**src/rtl/note_delay_line.sv**
```systemverilog
// note_delay_line: tick-paced per-channel note delay line with a combinational tap.
// Define NOTE_ONSET_EN to build per-channel onset pulse logic; otherwise onset is tied to 0.
module note_delay_line #(
  parameter int NUM_CH = 8,
  parameter int DEPTH = 64,
  parameter int PERIOD = 100000,
  localparam int AW = $clog2(DEPTH),
  localparam int CW = $clog2(PERIOD),
  localparam int FW = AW + 1
) (
  input  logic              vga_clk,
  input  logic              rst_n,
  input  logic              in_valid,
  input  logic [NUM_CH-1:0] in_notes,
  input  logic [1:0]        in_shift,
  output logic              in_ready,
  input  logic              pause,
  input  logic [AW-1:0]     delay,
  output logic [NUM_CH-1:0] out_notes,
  output logic [1:0]        out_shift,
  output logic              tick,
  output logic              primed,
  output logic [NUM_CH-1:0] onset
);
  logic [CW-1:0] cnt;
  logic [FW-1:0] fill;
  logic [NUM_CH-1:0] note_line [DEPTH];
  logic [1:0] shift_line [DEPTH];
  // rst_n gates tick so reset silences it without waiting for the counter
  assign tick = rst_n && !pause && cnt == CW'(PERIOD - 1);
  assign in_ready = tick;
  assign primed = fill > {1'b0, delay};
  assign out_notes = primed ? note_line[delay] : '0;
  assign out_shift = primed ? shift_line[delay] : '0;
  always_ff @(posedge vga_clk or negedge rst_n)
    if (!rst_n) cnt <= '0;
    else if (!pause) cnt <= (cnt == CW'(PERIOD - 1)) ? '0 : cnt + 1'b1;
  always_ff @(posedge vga_clk or negedge rst_n)
    if (!rst_n) begin
      for (int i = 0; i < DEPTH; i++) begin
        note_line[i] <= '0;
        shift_line[i] <= '0;
      end
      fill <= '0;
    end else if (tick) begin
      note_line[0] <= in_valid ? in_notes : '0;
      shift_line[0] <= in_valid ? in_shift : '0;
      for (int i = 1; i < DEPTH; i++) begin
        note_line[i] <= note_line[i-1];
        shift_line[i] <= shift_line[i-1];
      end
      if (fill != FW'(DEPTH)) fill <= fill + 1'b1;
    end
`ifdef NOTE_ONSET_EN
  logic tick_d;
  logic [NUM_CH-1:0] prev_out;
  // prev_out holds the tap as it was just before the shift
  always_ff @(posedge vga_clk or negedge rst_n)
    if (!rst_n) begin
      tick_d <= 1'b0;
      prev_out <= '0;
    end else begin
      tick_d <= tick;
      if (tick) prev_out <= out_notes;
    end
  assign onset = tick_d ? out_notes & ~prev_out : '0;
`else
  assign onset = '0;
`endif
endmodule

```
**config.mk**
```make
export PLATFORM = asap7
export DESIGN_NAME = note_delay_line
export DESIGN_NICKNAME = d
export VERILOG_FILES = /design/src/rtl/note_delay_line.sv
export SDC_FILE = /design/constraint.sdc
export NUM_CORES = 2
export LEC_CHECK = 0
export BUFFER_PORTS_ARGS = -buffer_cell BUFx2_ASAP7_75t_R
export CAP_MARGIN = 10
export CORE_ASPECT_RATIO = 0.8
export CORE_UTILIZATION = 60
export CORNER = WC
export CTS_BUF_LIST = BUFx8_ASAP7_75t_R
export CTS_CLUSTER_SIZE = 20
export DETAILED_ROUTE_END_ITERATION = 7
export HOLD_SLACK_MARGIN = 5.0
export PLACE_DENSITY = 0.79
export SLEW_MARGIN = 10
export SYNTH_ARGS = -nofsm -noshare
export SYNTH_HDL_FRONTEND = slang
export SYNTH_SLANG_ARGS = --single-unit
```
**constraint.sdc**
```tcl
# times in ps, capacitances in fF
create_clock -name vga_clk -period 750 [get_ports vga_clk]
set_input_delay 150 -clock vga_clk [delete_from_list [all_inputs] [get_ports vga_clk]]
set_output_delay 150 -clock vga_clk [all_outputs]
set_load 0.5 [all_outputs]
```
==> flow_summary.json <==
{
  "start_util_pct": 60.61,
  "async_flop_share_pct": 100.0,
  "hold_viol": 0,
  "yosysWarnings": 1,
  "grt_pass1_vias": 29320,
  "antenna_cells": 0,
  "worst_pin_slew_ps": 305.3,
  "netlist.area_leader.share_pct": 50.14,
  "crit_path_end_kind": "output port",
  "synth_area_um2": 502.0,
  "die_area_um2": 957.1,
  "gr-usage-all-layers_pct": 12.14,
  "rsz0062_at_grt": "yes",
  "crit_arrival_ps": 607,
  "place_ws_ps": -5.792,
  "fin_skew_ps": 10.97,
  "syn2layout_area_growth_pct": 10.96,
  "vias": 34060,
  "clock_latency_ps": 134,
  "synth_common_cells": "824 x NAND2x1, 664 x DFFASRHQNx1, 560 x OA21x2",
  "finalCriticalPeriod_ps": 756.8,
  "synth_xor_area_share_pct": 0.5141,
  "drive_gt1_share_pct": 28.69,
  "drtPass1Iterations": 4,
  "num-nets-final": 4133,
  "clk_pin_slew_ps": 22,
  "clk_root_buffer_cell": "BUFx8",
  "cp-start-kind": "input pin",
  "finalPower_mw": 1.403,
  "viasPerCell": 7.722,
  "violations": "setup timing",
  "hp-class": "input pin to asynchronous set/reset pin",
  "num-fill-cells": 4255,
  "synth_area_leader_cell": "DFFASRHQNx1",
  "fp.dieW_um": 34.34,
  "cts_buffers": 80,
  "fin_setup_tns_ps": -6.836,
  "power_density_mw_per_mm2": 2519,
  "place.gp.congestion": 0.5715,
  "critPathRequiredTime_ps": 600,
  "yosys-top-cells-area": "DFFASRHQNx1 50%, NAND2x1 14%, OA21x2 11%",
  "die_h_um": 27.87,
  "setup_slack_ps": -6.836,
  "core.rowCount": 95,
  "ir_drop_mv": 1.791,
  "initialDrtViolationCount": 1192,
  "period_share_pct": 100.9,
  "yosys.area_share.adder_pct": 0.02614,
  "slew_violations": 0,
  "status": "finished with violations",
  "slew_headroom_pct": 4.583,
  "wl_per_cell_um": 2.210,
  "multi_input_area_um2": 213.6,
  "p_leak_nw": 6044,
  "grt_max_degree": 95,
  "maxCapViolations": 0,
  "clk_path_buf_depth": 3,
  "setup_viol": 1,
  "avgSynthCellArea_um2": 0.1457,
  "synth-compound-area-share_pct": 22.58,
  "ys_ff_latch": 664,
  "grt_overflow": 0,
  "cts_tree": "built",
  "postRouteAntennaNets": 0,
  "regArea_um2": 251.7,
  "wirelength_mm": 9.748,
  "ys_types": 38,
  "core_area_um2": 828.3,
  "synth_comb_area_leader": "compound AO/OA/AOI/OAI gates",
  "yosys.area_share.simple_pct": 19.39,
  "cts_sinks": 664,
  "post-route-drc-count": 0,
  "worstPathMaxFanout": 31,
  "wl_m4_mm": 1.326,
  "synth.yosys.seq_area_share_pct": 50.14,
  "synthCells": 3445,
  "synthMostInstantiatedCell": "NAND2x1",
  "fmax_mhz": 1321,
  "numPortBuffers": 32,
  "m3WireLength_mm": 4.664,
  "path_class": "input pin to output port",
  "grt_pass1_wl_mm": 15.37,
  "io_pins": 41,
  "synthFlopType": "DFFASRHQNx1",
  "dp_hpwl_mm": 6.258,
  "htreeDepth": 3,
  "wirelength_m2_mm": 3.598
}
worst paths after layout:
kind,from,to,slack [ps],cells past startpoint
max in group asynchronous,rst_n,note_line[409],294,4
hold reg to reg,note_line[41],note_line[41],92,1
setup / recovery,delay[0],out_notes[5],-7,9
setup reg to reg,cnt[2],note_line[149],106,8
hold / removal,rst_n,note_line[142],29,1
min in group vga_clk,in_notes[4],note_line[508],64,3
where the power goes:
part	leakage, nW	internal [mW]	switching (mW)	total [mW]
clock	351	0.361	0.289	0.650
sequential	1640	0.597	0.00931	0.608
combinational	4050	0.0551	0.0864	0.146
total	6040	1.01	0.385	1.40
cells in the final DEF (no fill, tap or decap), types with 13 or more instances in the layout:
cell	count
NAND2x1	824
DFFASRHQNx1	664
TIEHIx1	664
OA21x2	560
INVx1	346
OA211x2	260
AO21x1	111
BUFx8	102
BUFx2	88
AND3x1	87
OR4x1	79
AOI21x1	73
BUFx6f	59
NOR2x1	48
BUFx3	30
AO32x1	29
OA22x2	18
AND4x1	14
INVx2	13
per-layer routing:
layer,vias to the layer above,track usage [%],share of wire (%)
M2,19320,32.43,37
M4,162,2.866,14
M7,-,0,0
M5,5,1.535,1.6
M3,2400,23.28,48
M1,12170,-,-
M6,0,0,0.021
per-stage QoR:
step	area (um2)	hold slack (ps)	cells	utilization (%)
floorplan	531.3	88.40	4115	-
global placement	535.8	91.35	4261	64.69
detailed placement	535.8	91.98	4261	64.69
CTS	555.9	23.48	4404	67.11
global route	557.0	21.40	4410	67.25
finish	557.0	29.23	4410	67.25
what timing repair did:
item,4_1_cts,5_1_grt
gates cloned,0,0
setup buffers,2,6
setup endpoints to repair,8,11
gates resized for setup,7,14
hold buffers,0,0
cell type report:
cell class	count	area share (%)
multi-input cells	2172	38.35
tie cells	672	5.277
repair buffers	200	3.853
well taps	238	1.246
inverters	323	2.570
clock inverters	41	0.3717
clock buffers	100	3.141
flip-flops and latches	664	45.19
worst max-delay path, stage by stage:
cell and delay [ps]:
BUFx8 43, BUFx6f 64, BUFx6f 61, NAND2x1 19, OA211x2 58, OR4x1 61
OA22x2 39, AO32x1 49, BUFx2 30
registers in the layout, summed over array words and instances, names as in the netlist:
register / count
shift_line: 128
cnt: 17
note_line: 512
fill: 7
logic make-up (layout without fill, tap and decap cells):
group	after synthesis	after routing
AND/OR/NAND/NOR	1091	1091
adder cells (fa/ha/maj)	1	1
flip-flops	664	664
AO/OA/AOI/OAI	1064	1064
buffers and inverters	607	664
other	2	672
XOR/XNOR	16	16
Note: power is estimated with default switching activity, not from simulation.
